This design was run with modified .lib files in place of the original ASAP7 PDK's. Gate delays, capacitances and power were changed (see the excerpt below), so these are not the results of the original ASAP7. The PDK's .lef, .gds and wire RC files are unchanged.

`src/rtl/spi_ram_pkg.sv`:
```
// ============================================================================
// spi_ram_pkg : shared types and widths for the SPI RAM command stage
// Revision    : 1.0
// ============================================================================
`default_nettype none

package spi_ram_pkg;

  localparam int FRAME_W = 10;
  localparam int DATA_W  = 8;

  typedef enum logic [1:0] {
    CMD_WR_ADDR = 2'b00,
    CMD_WR_DATA = 2'b01,
    CMD_RD_ADDR = 2'b10,
    CMD_RD_DATA = 2'b11
  } cmd_t;

  typedef enum logic [0:0] {
    IDLE    = 1'b0,
    TX_HOLD = 1'b1
  } state_t;

endpackage

`default_nettype wire

```
`src/rtl/spi_ram_if.sv`:
```
// ============================================================================
// spi_ram_if : frame/readback bus between the SPI slave and the RAM stage
// Revision   : 1.0
// ============================================================================
`default_nettype none

interface spi_ram_if;
  import spi_ram_pkg::*;

  logic [FRAME_W-1:0] rx_data;
  logic               rx_valid;
  logic [DATA_W-1:0]  tx_data;
  logic               tx_valid;
  logic               cmd_err;

  // master = SPI slave side (issues frames), slave = RAM command stage
  modport master (output rx_data, output rx_valid,
                  input  tx_data, input  tx_valid, input cmd_err);
  modport slave  (input  rx_data, input  rx_valid,
                  output tx_data, output tx_valid, output cmd_err);

endinterface

`default_nettype wire

```
`src/rtl/spi_ram_mem.sv`:
```
// ============================================================================
// spi_ram_mem : single-port byte array, synchronous write, registered read
// Revision    : 1.0
// ============================================================================
`default_nettype none

module spi_ram_mem #(
  parameter int DEPTH  = 256,
  parameter int ADDR_W = 8,
  parameter int DATA_W = 8
) (
  input  logic              clk,
  input  logic              we,
  input  logic              re,
  input  logic [ADDR_W-1:0] addr,
  input  logic [DATA_W-1:0] wdata,
  output logic [DATA_W-1:0] rdata
);

  logic [DATA_W-1:0] mem_q [DEPTH];
  logic [DATA_W-1:0] rdata_q;
  logic [DATA_W-1:0] rdata_d;

  // Read register only moves on a read so the byte stays put while held
  always_comb begin
    rdata_d = rdata_q;
    if (re) rdata_d = mem_q[addr];
  end

  always_ff @(posedge clk) begin
    if (we) mem_q[addr] <= wdata;
    rdata_q <= rdata_d;
  end

  assign rdata = rdata_q;

endmodule

`default_nettype wire

```
`src/rtl/spi_ram_ctrl.sv`:
```
// ============================================================================
// spi_ram_ctrl : decodes 10-bit SPI frames into address/write/read commands
// Optional     : SPI_RAM_ADDR_AUTOINC_EN (post-access address increment)
// Revision     : 1.0
// ============================================================================
`default_nettype none

module spi_ram_ctrl
  import spi_ram_pkg::*;
#(
  parameter int MEM_DEPTH = 256,
  parameter int ADDR_SIZE = 8
) (
  input logic       clk,
  input logic       rst,
  spi_ram_if.slave  bus
);

  cmd_t                 cmd;
  logic [DATA_W-1:0]    payload;

  state_t               state_q,       state_d;
  logic [ADDR_SIZE-1:0] wr_addr_q,     wr_addr_d;
  logic [ADDR_SIZE-1:0] rd_addr_q,     rd_addr_d;
  logic                 wr_addr_vld_q, wr_addr_vld_d;
  logic                 rd_addr_vld_q, rd_addr_vld_d;
  logic                 cmd_err_q,     cmd_err_d;

  logic [ADDR_SIZE-1:0] wr_eff;
  logic [ADDR_SIZE-1:0] rd_eff;
  logic [ADDR_SIZE-1:0] mem_addr;
  logic                 mem_we;
  logic                 mem_re;
  logic [DATA_W-1:0]    mem_rdata;

  assign cmd     = cmd_t'(bus.rx_data[FRAME_W-1:DATA_W]);
  assign payload = bus.rx_data[DATA_W-1:0];

  // Data commands issued before their address load fall back to location 0
  assign wr_eff = wr_addr_vld_q ? wr_addr_q : '0;
  assign rd_eff = rd_addr_vld_q ? rd_addr_q : '0;

  always_comb begin
    state_d       = state_q;
    wr_addr_d     = wr_addr_q;
    rd_addr_d     = rd_addr_q;
    wr_addr_vld_d = wr_addr_vld_q;
    rd_addr_vld_d = rd_addr_vld_q;
    cmd_err_d     = 1'b0;
    mem_we        = 1'b0;
    mem_re        = 1'b0;
    mem_addr      = wr_eff;
    if (bus.rx_valid) begin
      state_d = (cmd == CMD_RD_DATA) ? TX_HOLD : IDLE;
      case (cmd)
        CMD_WR_ADDR: begin
          wr_addr_d     = payload[ADDR_SIZE-1:0];
          wr_addr_vld_d = 1'b1;
        end
        CMD_WR_DATA: begin
          mem_we    = 1'b1;
          mem_addr  = wr_eff;
          cmd_err_d = !wr_addr_vld_q;
`ifdef SPI_RAM_ADDR_AUTOINC_EN
          wr_addr_d = wr_eff + ADDR_SIZE'(1);
`endif
        end
        CMD_RD_ADDR: begin
          rd_addr_d     = payload[ADDR_SIZE-1:0];
          rd_addr_vld_d = 1'b1;
        end
        default: begin
          mem_re    = 1'b1;
          mem_addr  = rd_eff;
          cmd_err_d = !rd_addr_vld_q;
`ifdef SPI_RAM_ADDR_AUTOINC_EN
          rd_addr_d = rd_eff + ADDR_SIZE'(1);
`endif
        end
      endcase
    end
  end

  always_ff @(posedge clk or posedge rst) begin
    if (rst) begin
      state_q       <= IDLE;
      wr_addr_q     <= '0;
      rd_addr_q     <= '0;
      wr_addr_vld_q <= 1'b0;
      rd_addr_vld_q <= 1'b0;
      cmd_err_q     <= 1'b0;
    end else begin
      state_q       <= state_d;
      wr_addr_q     <= wr_addr_d;
      rd_addr_q     <= rd_addr_d;
      wr_addr_vld_q <= wr_addr_vld_d;
      rd_addr_vld_q <= rd_addr_vld_d;
      cmd_err_q     <= cmd_err_d;
    end
  end

  spi_ram_mem #(
    .DEPTH  (MEM_DEPTH),
    .ADDR_W (ADDR_SIZE),
    .DATA_W (DATA_W)
  ) u_mem (
    .clk   (clk),
    .we    (mem_we),
    .re    (mem_re),
    .addr  (mem_addr),
    .wdata (payload),
    .rdata (mem_rdata)
  );

  // The memory read register has no reset, so gate it with the FSM state
  assign bus.tx_valid = (state_q == TX_HOLD);
  assign bus.tx_data  = (state_q == TX_HOLD) ? mem_rdata : '0;
  assign bus.cmd_err  = cmd_err_q;

endmodule

`default_nettype wire

```
`src/flat_wrapper.sv`:
```
// flat-port wrapper written by rule: the top's interface ports become plain ports
module spi_ram_ctrl_flat import spi_ram_pkg::*;
#(
  parameter int MEM_DEPTH = 256,
  parameter int ADDR_SIZE = 8
)
  (clk, rst, bus_rx_data, bus_rx_valid, bus_tx_data, bus_tx_valid, bus_cmd_err);
  spi_ram_if bus_i ();
  input logic clk;
  input logic rst;
  input wire logic [$bits(bus_i.rx_data)-1:0] bus_rx_data;
  input wire logic [$bits(bus_i.rx_valid)-1:0] bus_rx_valid;
  output wire logic [$bits(bus_i.tx_data)-1:0] bus_tx_data;
  output wire logic [$bits(bus_i.tx_valid)-1:0] bus_tx_valid;
  output wire logic [$bits(bus_i.cmd_err)-1:0] bus_cmd_err;
  assign bus_i.rx_data = bus_rx_data;
  assign bus_i.rx_valid = bus_rx_valid;
  assign bus_tx_data = bus_i.tx_data;
  assign bus_tx_valid = bus_i.tx_valid;
  assign bus_cmd_err = bus_i.cmd_err;
  spi_ram_ctrl #(.MEM_DEPTH(MEM_DEPTH), .ADDR_SIZE(ADDR_SIZE)) u_core (.clk(clk), .rst(rst), .bus(bus_i));
endmodule
```
`config.mk`:
```
export PLATFORM = asap7
export DESIGN_NAME = spi_ram_ctrl_flat
export DESIGN_NICKNAME = d
export VERILOG_FILES = /design/src/rtl/spi_ram_pkg.sv /design/src/rtl/spi_ram_if.sv /design/src/rtl/spi_ram_mem.sv /design/src/rtl/spi_ram_ctrl.sv /design/src/flat_wrapper.sv
export SDC_FILE = /design/constraint.sdc
export NUM_CORES = 2
export LEC_CHECK = 0
export ABC_AREA = 1
export BC_NLDM_LIB_FILES = /design/modified/asap7sc7p5t_AO_RVT_FF_nldm_211120.lib /design/modified/asap7sc7p5t_INVBUF_RVT_FF_nldm_220122.lib /design/modified/asap7sc7p5t_OA_RVT_FF_nldm_211120.lib /design/modified/asap7sc7p5t_SIMPLE_RVT_FF_nldm_211120.lib /design/modified/asap7sc7p5t_SEQ_RVT_FF_nldm_220123.lib
export BUFFER_PORTS_ARGS = -buffer_cell BUFx2_ASAP7_75t_R
export CORE_MARGIN = 2
export CORE_UTILIZATION = 30
export CORNER = BC
export CTS_CLUSTER_SIZE = 40
export DETAILED_ROUTE_END_ITERATION = 8
export GPL_ROUTABILITY_DRIVEN = 0
export GPL_TIMING_DRIVEN = 0
export HOLD_SLACK_MARGIN = 5.0
export PLACE_DENSITY = 0.56
export SYNTH_ARGS = -nofsm -noshare
export SYNTH_HDL_FRONTEND = slang
export SYNTH_SLANG_ARGS = --single-unit
```
`constraint.sdc`:
```
# times in ps, capacitances in fF
create_clock -name clk -period 554 [get_ports clk]
set_input_delay 27.7 -clock clk [delete_from_list [all_inputs] [get_ports clk]]
set_output_delay 27.7 -clock clk [all_outputs]
set_load 5 [all_outputs]
```
`asap7_excerpts/config.mk`:
```
# Excerpt of asap7/config.mk
# A value set with ?= is a default, which the design's own settings replace.
export DONT_USE_CELLS          = *x1p*_ASAP7* *xp*_ASAP7*
export DONT_USE_CELLS          += SDF* ICG*
export MIN_ROUTING_LAYER       ?= M2
export MIN_CLK_ROUTING_LAYER   ?= M4
export MAX_ROUTING_LAYER       ?= M7
```
`asap7_excerpts/tech.lef`:
```
# Excerpt of asap7/lef/asap7_tech_1x_201209.lef
LAYER M1
  TYPE ROUTING ;
  DIRECTION VERTICAL ;
  PITCH 0.036 ;
  WIDTH 0.018 ;
END M1
LAYER M2
  TYPE ROUTING ;
  DIRECTION HORIZONTAL ;
  WIDTH 0.018 ;
  PITCH 0.045 0.036 ;
END M2
LAYER M3
  TYPE ROUTING ;
  DIRECTION VERTICAL ;
  PITCH 0.036 ;
  WIDTH 0.018 ;
END M3
LAYER M4
  TYPE ROUTING ;
  DIRECTION HORIZONTAL ;
  PITCH 0.048 ;
  WIDTH 0.024 ;
END M4
LAYER M5
  TYPE ROUTING ;
  DIRECTION VERTICAL ;
  PITCH 0.048 ;
  WIDTH 0.024 ;
END M5
LAYER M6
  TYPE ROUTING ;
  DIRECTION HORIZONTAL ;
  PITCH 0.064 ;
  WIDTH 0.032 ;
END M6
LAYER M7
  TYPE ROUTING ;
  DIRECTION VERTICAL ;
  PITCH 0.064 ;
  WIDTH 0.032 ;
  TYPE ROUTING ;
  DIRECTION VERTICAL ;
END M7
# Excerpt of asap7/lef/asap7sc7p5t_28_R_1x_220121a.lef
SITE asap7sc7p5t
  CLASS CORE ;
  SIZE 0.054 BY 0.270 ;
END asap7sc7p5t
```
`asap7_excerpts/setRC.tcl`:
```
# Excerpt of asap7/setRC.tcl
# Resistance in kohm and capacitance in fF, per um of wire. Final timing uses extracted values instead.
set_layer_rc -layer M2 -resistance 4.62311E-02 -capacitance 1.84542E-01
set_layer_rc -layer M3 -resistance 3.63251E-02 -capacitance 1.53955E-01
set_layer_rc -layer M4 -resistance 2.03083E-02 -capacitance 1.89434E-01
set_layer_rc -layer M5 -resistance 1.93005E-02 -capacitance 1.71593E-01
set_layer_rc -layer M6 -resistance 1.18619E-02 -capacitance 1.76146E-01
set_layer_rc -layer M7 -resistance 1.25311E-02 -capacitance 1.47030E-01
set_wire_rc -signal -resistance 3.23151E-02 -capacitance 1.73323E-01
set_wire_rc -clock -resistance 5.13971E-02 -capacitance 1.44549E-01
```
`asap7_excerpts/modified/cells.lib`:
```
/* modified .lib (not the original values) */
/* An excerpt, not the whole library; the values are the modified ones that the flow read. It holds,
   for a selection of cell families, the type with the most total area after synthesis. Some cells
   of the worst setup path after layout are included. Some of that path's arcs have their delay
   table, with only the index points near the path's slews and loads. Where several tables fit an
   arc's edges, the slowest sets its delay; tables that set no delay on this path are left out. The
   other tables are samples, cut to their first index points. All files have the units and
   conditions of the first. Everything else is left out. */
/* /design/modified/asap7sc7p5t_AO_RVT_FF_nldm_211120.lib (modified) */
library (asap7sc7p5t_AO_RVT_FF_nldm_211120) {
  delay_model : table_lookup;
  capacitive_load_unit (1,ff);
  leakage_power_unit : "1pW";
  time_unit : "1ps";
  voltage_unit : "1V";
  input_threshold_pct_fall : 50;
  input_threshold_pct_rise : 50;
  nom_voltage : 0.77;
  output_threshold_pct_fall : 50;
  output_threshold_pct_rise : 50;
  slew_lower_threshold_pct_fall : 10;
  slew_lower_threshold_pct_rise : 10;
  slew_upper_threshold_pct_fall : 90;
  slew_upper_threshold_pct_rise : 90;
  lu_table_template (delay_template_7x7_x1) {
    variable_1 : input_net_transition;
    variable_2 : total_output_net_capacitance;
  }
  power_lut_template (power_template_7x7_x1) {
    variable_1 : input_transition_time;
    variable_2 : total_output_net_capacitance;
  }
  cell (AO21x1_ASAP7_75t_R) {
    area : 0.08748;
    leakage_power () {
      value : 42.6479;
    }
    pin (Y) {
      direction : output;
      function : "(A1 * A2) + (B)";
      internal_power () {
        related_pin : "B";
        when : "(!A1 * !A2)";
        rise_power (power_template_7x7_x1) {
          index_1 ("5, 10");
          index_2 ("0.72, 1.44, 2.88");
          values ( \
            "0.112107, 0.117381, 0.121954", \
            "0.106724, 0.111064, 0.115798" \
          );
        }
      }
    }
    pin (A1) {
      direction : input;
      capacitance : 0.570407;
    }
    pin (A2) {
      direction : input;
      capacitance : 0.583439;
    }
    pin (B) {
      direction : input;
      capacitance : 0.583706;
    }
  }
  cell (AOI21x1_ASAP7_75t_R) {
    area : 0.11664;
    pin (Y) {
      direction : output;
      function : "(!A1 * !B) + (!A2 * !B)";
      timing () {
        related_pin : "A1";
        timing_sense : negative_unate;
        timing_type : combinational;
        cell_rise (delay_template_7x7_x1) {
          index_1 ("20, 40, 80");
          index_2 ("1.44, 2.88");
          values ( \
            "15.0994, 20.4836", \
            "18.5401, 24.8779", \
            "23.5321, 31.4645" \
          );
        }
      }
      timing () {
        related_pin : "B";
        timing_sense : negative_unate;
        timing_type : combinational;
        when : "(A1 * !A2)";
        cell_rise (delay_template_7x7_x1) {
          index_1 ("5, 10");
          index_2 ("5.76, 11.52");
          values ( \
            "26.123, 44.6983", \
            "28.0355, 46.6039" \
          );
        }
      }
    }
    pin (A1) {
      direction : input;
      capacitance : 1.14061;
    }
    pin (A2) {
      direction : input;
      capacitance : 1.00259;
    }
    pin (B) {
      direction : input;
      capacitance : 1.14229;
    }
  }
}
/* /design/modified/asap7sc7p5t_INVBUF_RVT_FF_nldm_220122.lib (modified) */
library (asap7sc7p5t_INVBUF_RVT_FF_nldm_211120) {
  lu_table_template (delay_template_7x7_x1) {
    variable_1 : input_net_transition;
    variable_2 : total_output_net_capacitance;
  }
  cell (BUFx2_ASAP7_75t_R) {
    area : 0.0729;
    leakage_power () {
      value : 62.6246;
    }
    pin (Y) {
      direction : output;
      function : "A";
      timing () {
        related_pin : "A";
        timing_sense : positive_unate;
        timing_type : combinational;
        cell_rise (delay_template_7x7_x1) {
          index_1 ("5, 10, 20, 40, 80");
          index_2 ("5.76, 11.52, 23.04, 46.08");
          values ( \
            "22.9038, 32.1382, 50.2915, 86.4586", \
            "24.7347, 33.9675, 52.1158, 88.2784", \
            "27.9571, 37.1886, 55.3498, 91.5078", \
            "32.4759, 41.7954, 59.9646, 96.1169", \
            "38.442, 47.6925, 65.9722, 102.156" \
          );
        }
      }
    }
    pin (A) {
      direction : input;
      capacitance : 0.571272;
    }
  }
  cell (INVx1_ASAP7_75t_R) {
    area : 0.04374;
    leakage_power () {
      value : 17.9389;
    }
    pin (Y) {
      direction : output;
      function : "!A";
      timing () {
        related_pin : "A";
        timing_sense : negative_unate;
        timing_type : combinational;
        cell_rise (delay_template_7x7_x1) {
          index_1 ("10, 20");
          index_2 ("0.72, 1.44, 2.88");
          values ( \
            "7.86955, 10.4392, 14.98", \
            "10.3367, 13.75, 19.1284" \
          );
        }
      }
    }
    pin (A) {
      direction : input;
      capacitance : 0.717902;
    }
  }
}
/* /design/modified/asap7sc7p5t_OA_RVT_FF_nldm_211120.lib (modified) */
library (asap7sc7p5t_OA_RVT_FF_nldm_211120) {
  lu_table_template (delay_template_7x7_x1) {
    variable_1 : input_net_transition;
    variable_2 : total_output_net_capacitance;
  }
  cell (OA21x2_ASAP7_75t_R) {
    area : 0.10206;
    leakage_power () {
      value : 65.1162;
    }
    pin (Y) {
      direction : output;
      function : "(A1 * B) + (A2 * B)";
    }
    pin (A1) {
      direction : input;
      capacitance : 0.853333;
    }
    pin (A2) {
      direction : input;
      capacitance : 0.894916;
    }
    pin (B) {
      direction : input;
      capacitance : 0.878123;
    }
  }
  cell (OAI21x1_ASAP7_75t_R) {
    area : 0.11664;
    pin (Y) {
      direction : output;
      function : "(!A1 * !A2) + (!B)";
      timing () {
        related_pin : "B";
        timing_sense : negative_unate;
        timing_type : combinational;
        when : "(!A1 * A2)";
        cell_fall (delay_template_7x7_x1) {
          index_1 ("40, 80, 160, 320");
          index_2 ("1.44, 2.88, 5.76");
          values ( \
            "14.6582, 19.1635, 26.551", \
            "18.3846, 24.3642, 33.9102", \
            "23.3794, 31.0489, 43.6036", \
            "29.336, 39.2894, 55.5442" \
          );
        }
      }
    }
    pin (A1) {
      direction : input;
      capacitance : 1.71011;
    }
    pin (A2) {
      direction : input;
      capacitance : 1.48891;
    }
    pin (B) {
      direction : input;
      capacitance : 1.90287;
    }
  }
}
/* /design/modified/asap7sc7p5t_SIMPLE_RVT_FF_nldm_211120.lib (modified) */
library (asap7sc7p5t_SIMPLE_RVT_FF_nldm_250407) {
  lu_table_template (delay_template_7x7) {
    variable_1 : input_net_transition;
    variable_2 : total_output_net_capacitance;
  }
  power_lut_template (power_template_7x7) {
    variable_1 : input_transition_time;
    variable_2 : total_output_net_capacitance;
  }
  cell (AND2x2_ASAP7_75t_R) {
    area : 0.08748;
    cell_leakage_power : 69.456;
    leakage_power () {
      value : 69.456;
    }
    pin (Y) {
      direction : output;
      function : "(A * B)";
      timing () {
        related_pin : "A";
        timing_sense : positive_unate;
        timing_type : combinational;
        cell_rise (delay_template_7x7) {
          index_1 ("5, 10, 20");
          index_2 ("1.44, 2.88");
          values ( \
            "16.2724, 19.0587", \
            "17.3585, 20.1422", \
            "19.2969, 22.0953" \
          );
        }
      }
    }
    pin (A) {
      direction : input;
      capacitance : 0.656011;
    }
    pin (B) {
      direction : input;
      capacitance : 0.669333;
    }
  }
  cell (NAND2x2_ASAP7_75t_R) {
    area : 0.1458;
    cell_leakage_power : 70.1026;
    leakage_power () {
      value : 70.1026;
    }
    pin (Y) {
      direction : output;
      function : "(!A) + (!B)";
      timing () {
        related_pin : "A";
        timing_sense : negative_unate;
        timing_type : combinational;
        cell_rise (delay_template_7x7) {
          index_1 ("5, 10, 20");
          index_2 ("1.44, 2.88, 5.76");
          values ( \
            "8.24139, 10.4003, 14.5908", \
            "10.003, 12.175, 16.3923", \
            "13.081, 15.6807, 20.0806" \
          );
        }
      }
    }
    pin (A) {
      direction : input;
      capacitance : 2.70783;
    }
    pin (B) {
      direction : input;
      capacitance : 2.86607;
    }
  }
  cell (NOR2x1_ASAP7_75t_R) {
    area : 0.08748;
    cell_leakage_power : 23.8539;
    leakage_power () {
      value : 23.8539;
    }
    pin (Y) {
      direction : output;
      function : "(!A * !B)";
      timing () {
        related_pin : "A";
        timing_sense : negative_unate;
        timing_type : combinational;
        cell_fall (delay_template_7x7) {
          index_1 ("10, 20, 40, 80");
          index_2 ("0.72, 1.44, 2.88, 5.76");
          values ( \
            "6.01696, 7.29639, 9.75583, 14.571", \
            "7.64563, 9.26749, 11.9876, 16.8323", \
            "9.84174, 11.9761, 15.5111, 21.2769", \
            "12.8239, 15.5659, 20.2331, 27.7978" \
          );
        }
      }
      internal_power () {
        related_pin : "B";
        rise_power (power_template_7x7) {
          index_1 ("5, 10, 20");
          index_2 ("0.72, 1.44, 2.88");
          values ( \
            "0.565294, 0.578358, 0.588865", \
            "0.550769, 0.561603, 0.57588", \
            "0.548202, 0.553699, 0.562805" \
          );
        }
      }
    }
    pin (A) {
      direction : input;
      capacitance : 1.47074;
    }
    pin (B) {
      direction : input;
      capacitance : 1.49066;
    }
  }
  cell (OR2x2_ASAP7_75t_R) {
    area : 0.08748;
    cell_leakage_power : 67.2834;
    leakage_power () {
      value : 67.2834;
    }
    pin (Y) {
      direction : output;
      function : "(A) + (B)";
      timing () {
        related_pin : "A";
        timing_sense : positive_unate;
        timing_type : combinational;
        cell_rise (delay_template_7x7) {
          index_1 ("5, 10, 20");
          index_2 ("1.44, 2.88, 5.76");
          values ( \
            "14.9979, 17.4709, 21.8307", \
            "16.6366, 19.1033, 23.4711", \
            "19.7252, 22.1918, 26.548" \
          );
        }
      }
    }
    pin (A) {
      direction : input;
      capacitance : 0.792284;
    }
    pin (B) {
      direction : input;
      capacitance : 0.789418;
    }
  }
  cell (TIEHIx1_ASAP7_75t_R) {
    area : 0.04374;
    cell_leakage_power : 0.432423;
    leakage_power () {
      value : 0.432423;
    }
    pin (H) {
      direction : output;
      function : "1";
    }
  }
}
/* /design/modified/asap7sc7p5t_SEQ_RVT_FF_nldm_220123.lib (modified) */
library (asap7sc7p5t_SEQ_RVT_FF_nldm_220123) {
  lu_table_template (delay_template_7x7) {
    variable_1 : input_net_transition;
    variable_2 : total_output_net_capacitance;
  }
  power_lut_template (passive_power_template_7x1) {
    variable_1 : input_transition_time;
  }
  cell (DFFASRHQNx1_ASAP7_75t_R) {
    area : 0.37908;
    pin (QN) {
      direction : output;
      function : "IQN";
      timing () {
        related_pin : "CLK";
        timing_sense : non_unate;
        timing_type : rising_edge;
        cell_rise (delay_template_7x7) {
          index_1 ("10, 20");
          index_2 ("0.72, 1.44, 2.88");
          values ( \
            "33.0747, 36.1209, 41.1367", \
            "35.4034, 38.4499, 43.4653" \
          );
        }
      }
    }
    pin (CLK) {
      direction : input;
      capacitance : 0.558499;
    }
    pin (D) {
      direction : input;
      capacitance : 0.692006;
    }
    pin (RESETN) {
      direction : input;
      capacitance : 0.891229;
    }
    pin (SETN) {
      direction : input;
      capacitance : 1.29255;
    }
    ff (IQN,IQNN) {
      clear : "!SETN";
      clocked_on : "CLK";
      next_state : "!D";
      preset : "!RESETN";
    }
  }
  cell (DFFHQNx1_ASAP7_75t_R) {
    area : 0.2916;
    leakage_power () {
      value : 69.3211;
    }
    pin (QN) {
      direction : output;
      function : "IQN";
    }
    pin (CLK) {
      direction : input;
      capacitance : 0.579431;
      internal_power () {
        when : "(!D * !QN)";
        fall_power (passive_power_template_7x1) {
          index_1 ("5, 10");
          values ( \
            "0.605849, 0.600958" \
          );
        }
      }
    }
    pin (D) {
      direction : input;
      capacitance : 0.689698;
    }
    ff (IQN,IQNN) {
      clocked_on : "CLK";
      next_state : "!D";
    }
  }
}
```
(results with the modified .lib)
; Word-level counts from Yosys, hierarchy flattened
; Memories as Yosys holds them, arrays and structs flattened. A register that Yosys moved wholly into a read port is not among the register bits.
; Index checks and enable logic that the tools add are counted.
[op_classes]
n_eq_ne = 3
mux = 14
reduce_logical = 7
[ops]
columns = cell, n
row1 = 8-bit 2-to-1 mux, 5
row2 = 1-bit 2-to-1 mux, 8
row3 = "2-bit == test, second input constant", 2
row4 = 2-bit AND reduction, 2
row5 = 3-bit OR reduction, 1
row6 = "2-bit by 1-bit == test with 1-bit output, second input constant", 1
row7 = 1-bit zero test, 2
row8 = 2-bit zero test, 1
row9 = 1-bit case mux with 2 select lines, 1
row10 = 2-bit OR reduction, 1
[word_totals]
regBits = 20
ram_bits = 2048
in_bits = 13
word_cells = 31
memories = 1
[mem_list]
columns = memory, depth, width, read_ports, rd_ports_with_merged_regs, write_ports, line
row1 = u_core.u_mem.mem_q, 256, 8, 1, 1, 1, spi_ram_mem.sv:20  ; logic [DATA_W-1:0] mem_q [DEPTH];

; Logic depth before layout (Yosys ltp)
[logic_depth]
ltp_word = 5
ltp_mapped = 19
ltp_nobuf = 15

; By module
; A second synthesis with hierarchy kept.
[unflattened]
hier_cells = 12277
hier_area_um2 = 1517.428
[modules_own_cells]
columns = mod, n_inst, cells_per_inst, area_each_um2
row1 = spi_ram_mem, 1, 12114, 1495.412
row2 = spi_ram_ctrl, 1, 163, 22.016

; Worst setup path before layout
; OpenSTA, ideal clock, no wires.
[synth_timing]
path_kind = reg2reg
startpoint = reg u_core.wr_addr_vld_q
endpoint = mem u_core.u_mem.mem_q[12][5]
setup_ps = 8.8
t_arrival_ps = 320.0
required_ps = 545.2
path_slack_ps = 225.2
path_stages_with_launch = 14
synth_period_minus_slack_ps = 328.8
cell_sequence = DFFASRHQNx1 > BUFx2 > NOR2x1 > INVx1 > NOR2x2 > NOR2x1 > AND3x1 > AND2x2 > INVx3 > BUFx6f > NOR2x1 > BUFx3 > NOR2x1 > AO21x1
[synth_between]
elab_chain_len = 3
[synth_lines]
columns = item, line
row1 = "start, declared", spi_ram_ctrl.sv:25  ; logic wr_addr_vld_q, wr_addr_vld_d;
row2 = "start signal, assigned", spi_ram_ctrl.sv:96  ; wr_addr_vld_q <= wr_addr_vld_d;
row3 = 8-bit 2-to-1 mux (*), spi_ram_ctrl.sv:40  ; assign wr_eff = wr_addr_vld_q ? wr_addr_q : '0;
row4 = 8-bit 2-to-1 mux, spi_ram_ctrl.sv:55  ; case (cmd)
row5 = 8-bit 2-to-1 mux (*), spi_ram_ctrl.sv:53  ; if (bus.rx_valid) begin
row6 = "end, declared", spi_ram_mem.sv:20
; Every way passes the cells marked *; elsewhere a longest branch is shown, timed or not.

; Worst setup path after layout
[layout_timing]
startpoint = reg u_core.wr_addr_vld_q
endpoint = reg u_core.u_mem.rdata_q[6], in the netlist u_core.u_mem.rdata[6], read port of u_core.u_mem.mem_q
[layout_between]
elab_chain_len = 3
[layout_lines]
columns = item, line
row1 = 8-bit 2-to-1 mux (*), spi_ram_ctrl.sv:40
row2 = 8-bit 2-to-1 mux, spi_ram_ctrl.sv:55
row3 = 8-bit 2-to-1 mux (*), spi_ram_ctrl.sv:53
row4 = "end, declared", spi_ram_mem.sv:21  ; logic [DATA_W-1:0] rdata_q;
; Marks and branches as above.
; A chain may end at the register's enable or synchronous reset.

; The excerpt's cells in the synthesized netlist
[synth_cells_by_type]
columns = cell_type, n, total_area_um2
row1 = DFFHQNx1, 2056, 599.530
row2 = NOR2x1, 6194, 541.851
row3 = AO21x1, 2065, 180.646
row4 = OA21x2, 602, 61.440
row5 = BUFx2, 589, 42.938
row6 = AOI21x1, 185, 21.578
row7 = DFFASRHQNx1, 20, 7.582
row8 = OAI21x1, 41, 4.782
row9 = NAND2x2, 25, 3.645
row10 = INVx1, 32, 1.400
row11 = AND2x2, 14, 1.225
row12 = OR2x2, 1, 0.087
row13 = TIEHIx1, 1, 0.044
row14 = other types (19), 702, 86.314
row15 = total, 12527, 1553.062

; Cell delays on the worst setup path of the routed design
; Loads are pin plus wire capacitance. Wire resistance can move a delay away from a plain table lookup.
[layout_path_start]
path_kind = reg2reg
launch_clk_at_ps = 126.7
[layout_arcs]
columns = cell_type, arc, edge_in_out, wire_delay_in_ps, input_transition_ps, fanout, load_fF, arc_delay_ps
row1 = DFFASRHQNx1, CLK -> QN, rise -> rise, 0.0, 17.7, 1, 0.59, 34.3
row2 = BUFx2, A -> Y, rise -> rise, 0.0, 10.5, 7, 10.60, 32.1
row3 = NOR2x1, A -> Y, rise -> fall, 1.1, 42.8, 2, 2.34, 14.4
row4 = INVx1, A -> Y, fall -> rise, 0.1, 16.6, 1, 1.48, 12.7
row5 = NOR2x1, A -> Y, rise -> fall, 0.1, 15.8, 1, 1.23, 8.0
row6 = AOI21x1, B -> Y, fall -> rise, 0.1, 8.7, 6, 8.58, 35.0
row7 = BUFx2, A -> Y, rise -> rise, 4.5, 73.7, 10, 17.67, 53.0
row8 = BUFx2, A -> Y, rise -> rise, 8.4, 76.1, 10, 23.71, 63.1
row9 = BUFx3, A -> Y, rise -> rise, 5.7, 96.0, 10, 27.96, 44.4
row10 = OAI21x1, B -> Y, rise -> fall, 33.4, 126.1, 1, 2.24, 24.9
row11 = AOI21x1, A1 -> Y, fall -> rise, 0.5, 33.1, 1, 2.61, 22.0
row12 = NOR2x1, A -> Y, rise -> fall, 0.6, 48.2, 1, 1.31, 12.3
row13 = AOI21x1, A2 -> Y, fall -> rise, 0.2, 13.5, 1, 1.95, 16.1
row14 = NOR2x1, B -> Y, rise -> fall, 0.3, 36.7, 1, 4.39, 16.0
row15 = AOI21x1, A2 -> Y, fall -> rise, 1.8, 23.7, 1, 4.36, 26.7
row16 = NOR2x1, A -> Y, rise -> fall, 1.2, 46.2, 1, 4.82, 19.8
row17 = AOI21x1, A2 -> Y, fall -> rise, 1.4, 26.8, 1, 1.00, 15.7
[layout_capture]
t_arrival_ps = 636.8
required_ps = 668.1
path_slack_ps = 31.3

(results with the modified .lib)
==> results.py <==
metrics = {
    "status": {
        "status": "completed",
    },
    "setup_path": {
        "cp_cell_sequence": "BUFx2 -> NOR2x1 -> INVx1 -> NOR2x1 -> AOI21x1 -> BUFx2 -> BUFx2 -> BUFx3 -> OAI21x1 -> AOI21x1 -> NOR2x1 -> AOI21x1 -> NOR2x1 -> AOI21x1 -> NOR2x1 -> AOI21x1",
        "worstPathArrival_ps": 637,
        "critPathMaxStageDelay_ps": 63,
        "cp-end-kind": "flip-flop",
        "crit_family": "buffers and inverters",
        "cp_slowest_cell": "BUFx2",
        "cp_max_fo": 10,
        "cp.required_ps": 668,
        "crit_buf_inv": 5,
        "path_class": "flip-flop to flip-flop",
        "start_kind": "flip-flop",
    },
    "global_route": {
        "track_usage": 0.117,
        "first_global_vias": 90300,
        "grt_start_max_net_pins": 24,
        "grt.overflow.total": 0,
        "grt_pass1_wl_mm": 75.5,
    },
    "clocking": {
        "tritoncts": "built",
        "clockRootBuffer": "BUFx16f",
        "post_cts.repair.setup_buffers": 0,
        "cts_max_level": 3,
        "cts_buffers": 123,
        "insertion_delay_ps": 134,
        "clkTransAtPathRegs_ps": 18,
        "clock_path_buffers": 4,
        "clock_sinks": 2076,
    },
    "yosys": {
        "yosysUniqueCellTypes": 32,
        "postSynth.asyncResetShare": 0.00963,
        "synth_seq_area_share": 0.391,
        "syn-instance-count": 12500,
        "ys.flop_type": "DFFHQNx1",
        "synth-seq-cells": 2076,
        "synth.largest_area_cell": "DFFHQNx1",
        "synthTopCellsByArea": "DFFHQNx1, NOR2x1, AO21x1, OA21x2, BUFx2",
        "synth_top_area_share": 0.386,
        "yosysWarningCount": 1,
        "syn_area_um2": 1550,
        "syn_area_per_cell_um2": 0.124,
    },
    "sta": {
        "relSlewSlack": 0.182,
        "period_needed_ps": 523,
        "hold_violations": 0,
        "rsz0062_at_grt": "no",
        "slew_viol_final": 0,
        "setup_ws_ps": 31.3,
        "post-route-period-util": 0.943,
        "setup_viol": 0,
        "worst_pin_slew_ps": 262,
        "fin_tns_setup_ps": 0,
        "fin_skew_ps": 21.8,
        "clock.fmax_mhz": 1910,
    },
    "pwr": {
        "pwr-share-clk": 0.349,
        "p_switching_mw": 7.43,
        "power.internal_mw": 12.2,
        "switching_share": 0.379,
        "p_leak_nw": 552,
        "combPwrFrac": 0.347,
        "powerDensity_nw_per_um2": 11900,
        "ir_drop_v": 0.00541,
        "seq_power_share": 0.304,
    },
    "die": {
        "fp.dieW_um": 76.0,
        "die_y_um": 76.0,
        "start_util": 0.302,
        "io_pins": 23,
        "fp-row-count": 265,
        "dieArea_um2": 5770,
        "coreArea_um2": 5140,
    },
    "drt": {
        "wl_m2_mm": 21.9,
        "routed-wl-m4_mm": 7.29,
        "m3WireLength_mm": 27.8,
        "wl_per_cell_um": 4.32,
        "vias_per_cell": 8.44,
        "ant_nets": 0,
        "routed_wl_mm": 59.0,
        "num_vias": 115000,
        "dr.pass1.iters": 4,
        "drtIter0Drc": 2014,
        "routed.top_layer": "M7",
        "route.detailed.drc": 0,
    },
    "finish": {
        "synthToLayoutAreaGrowth_pct": 6.27,
        "final_cell_area_um2": 1650,
        "nNetsFinal": 12800,
        "post-route-util": 0.321,
        "drive_gt1_frac": 0.165,
        "nFillCells": 23900,
        "antenna_cells": 0,
        "final-instance-count-excl-fill": 13700,
    },
    "min_path": {
        "min_path_type": "primary input to flip-flop",
    },
    "placed_design": {
        "pre_cts_slack_ps": 50.3,
        "post-dp-hpwl_mm": 43.1,
        "port_buffers": 14,
        "placed_cells": 13400,
        "postPlaceCellArea_um2": 1580,
    },
    "job": {
        "drv_cap": 0,
    },
}
[worst register-to-register path, stage by stage (launching register included)]
cell         delay, ps
DFFASRHQNx1         34
BUFx2               32
NOR2x1              16
INVx1               13
NOR2x1               8
AOI21x1             35
BUFx2               57
BUFx2               71
BUFx3               50
OAI21x1             58
AOI21x1             23
NOR2x1              13
AOI21x1             16
NOR2x1              16
AOI21x1             28
NOR2x1              21
AOI21x1             17
[routing by layer]
layer	up-vias	GRT usage
M1	40200	-
M5	41	0.0239
M3	7987	0.236
M2	66400	0.261
M4	734	0.0456
M6	21	0.00107
M7	-	0.00188
[sequential cells by signal (all words and copies together) (netlist names)]
signal / flops
u_core.bus.tx_valid: 1
u_core.rd_addr_q: 8
u_core.wr_addr_vld_q: 1
u_core.rd_addr_vld_q: 1
u_core.u_mem.rdata: 8
u_core.bus.cmd_err: 1
u_core.u_mem.mem_q: 2048
u_core.wr_addr_q: 8
[synth_stat cells, drive strengths merged (8+ instances only)]
| library cell | count |
|---|---|
| OA21 | 602 |
| AND3 | 8 |
| AO21 | 2065 |
| INV | 54 |
| AND2 | 16 |
| DFFASRHQN | 20 |
| NOR3 | 114 |
| AOI21 | 185 |
| BUF | 939 |
| NOR2 | 6388 |
| NAND2 | 32 |
| DFFHQN | 2056 |
| OAI21 | 41 |
[final timing paths]
| path | startpoint | endpoint | slack (ps) | cells after the start |
|---|---|---|---|---|
| min in group asynchronous | rst | u_core.rd_addr_q[3] | 35 | 10 |
| worst max register to register | u_core.wr_addr_vld_q | u_core.u_mem.rdata[6] | 31 | 16 |
| worst max-delay path | u_core.wr_addr_vld_q | u_core.u_mem.rdata[6] | 31 | 16 |
| worst min register to register | u_core.u_mem.rdata[0] | u_core.u_mem.rdata[0] | 48 | 2 |
| worst min-delay path | bus_rx_valid | u_core.bus.cmd_err | 33 | 9 |
| max in group asynchronous | rst | u_core.rd_addr_q[6] | 477 | 10 |
[stage by stage]
step                      power [mW]  hold slack [ps]
after CTS                       19.5             5.65
after detailed placement        12.8             47.2
after global routing            19.9             22.6
after floorplan                 11.4             46.2
after global placement          12.8             47.4
final                           19.6             33.2
[cells by family (layout without fill, tap and decap cells)]
kind of cell | count (synthesis) | in the layout | synth area share
flops | 2076 | 2076 | 0.391
compound gates | 2898 | 2898 | 0.173
buf+inv | 993 | 1315 | 0.0526
simple gates | 6559 | 6559 | 0.383
other cells | 1 | 20 | 0.0000282
[placed cells by master, fill, tap and decap left out, types with 2 or more instances in the layout]
cell type / instances
TIEHIx1: 20
DFFHQNx1: 2056
NAND2x1: 7
AND2x4: 2
BUFx12f: 10
NAND2x2: 25
INVx2: 6
NOR2x2: 194
INVx3: 33
BUFx24: 116
AO21x1: 2065
AOI21x1: 185
INVx4: 16
AOI22x1: 3
BUFx4f: 50
DFFASRHQNx1: 20
AND3x1: 8
AND2x2: 14
NOR2x1: 6194
INVx5: 7
OA21x2: 602
BUFx10: 4
BUFx4: 33
INVx1: 32
BUFx3: 251
BUFx6f: 23
OAI21x1: 41
INVx6: 3
NOR3x1: 114
BUFx16f: 19
BUFx5: 15
BUFx2: 693
[power by group through the flow]
| stage | clock network (mW) | registers (mW) | logic [mW] |
|---|---|---|---|
| 6_report | 6.85 | 5.96 | 6.79 |
| 5_1_grt | 7.00 | 5.98 | 6.92 |
| 4_1_cts | 6.84 | 5.96 | 6.68 |
| 3_5_place_dp | 0 | 6.14 | 6.64 |
| 3_3_place_gp | 0 | 6.14 | 6.63 |
| 2_1_floorplan | 0 | 6.10 | 5.31 |
[what timing repair did]
item,CTS,global route
setup endpoints to repair,0,0
resized for setup,0,0
hold endpoints to repair,1520,0
hold buffers,85,0
[area by class of cell]
type                    instances  area [µm²]  area share
plain buffers                 939        78.6      0.0476
multi-input cells            9457         864       0.524
clock buffers                 176        61.2      0.0371
clock inverters                47        4.96     0.00300
well taps                     797        23.2      0.0141
inverters                      54        3.12     0.00189
flip-flops and latches       2076         607       0.368
tie cells                      20       0.875    0.000530
repair buffers                 99        7.22     0.00437
Note: power is estimated with default switching activity, not from simulation.
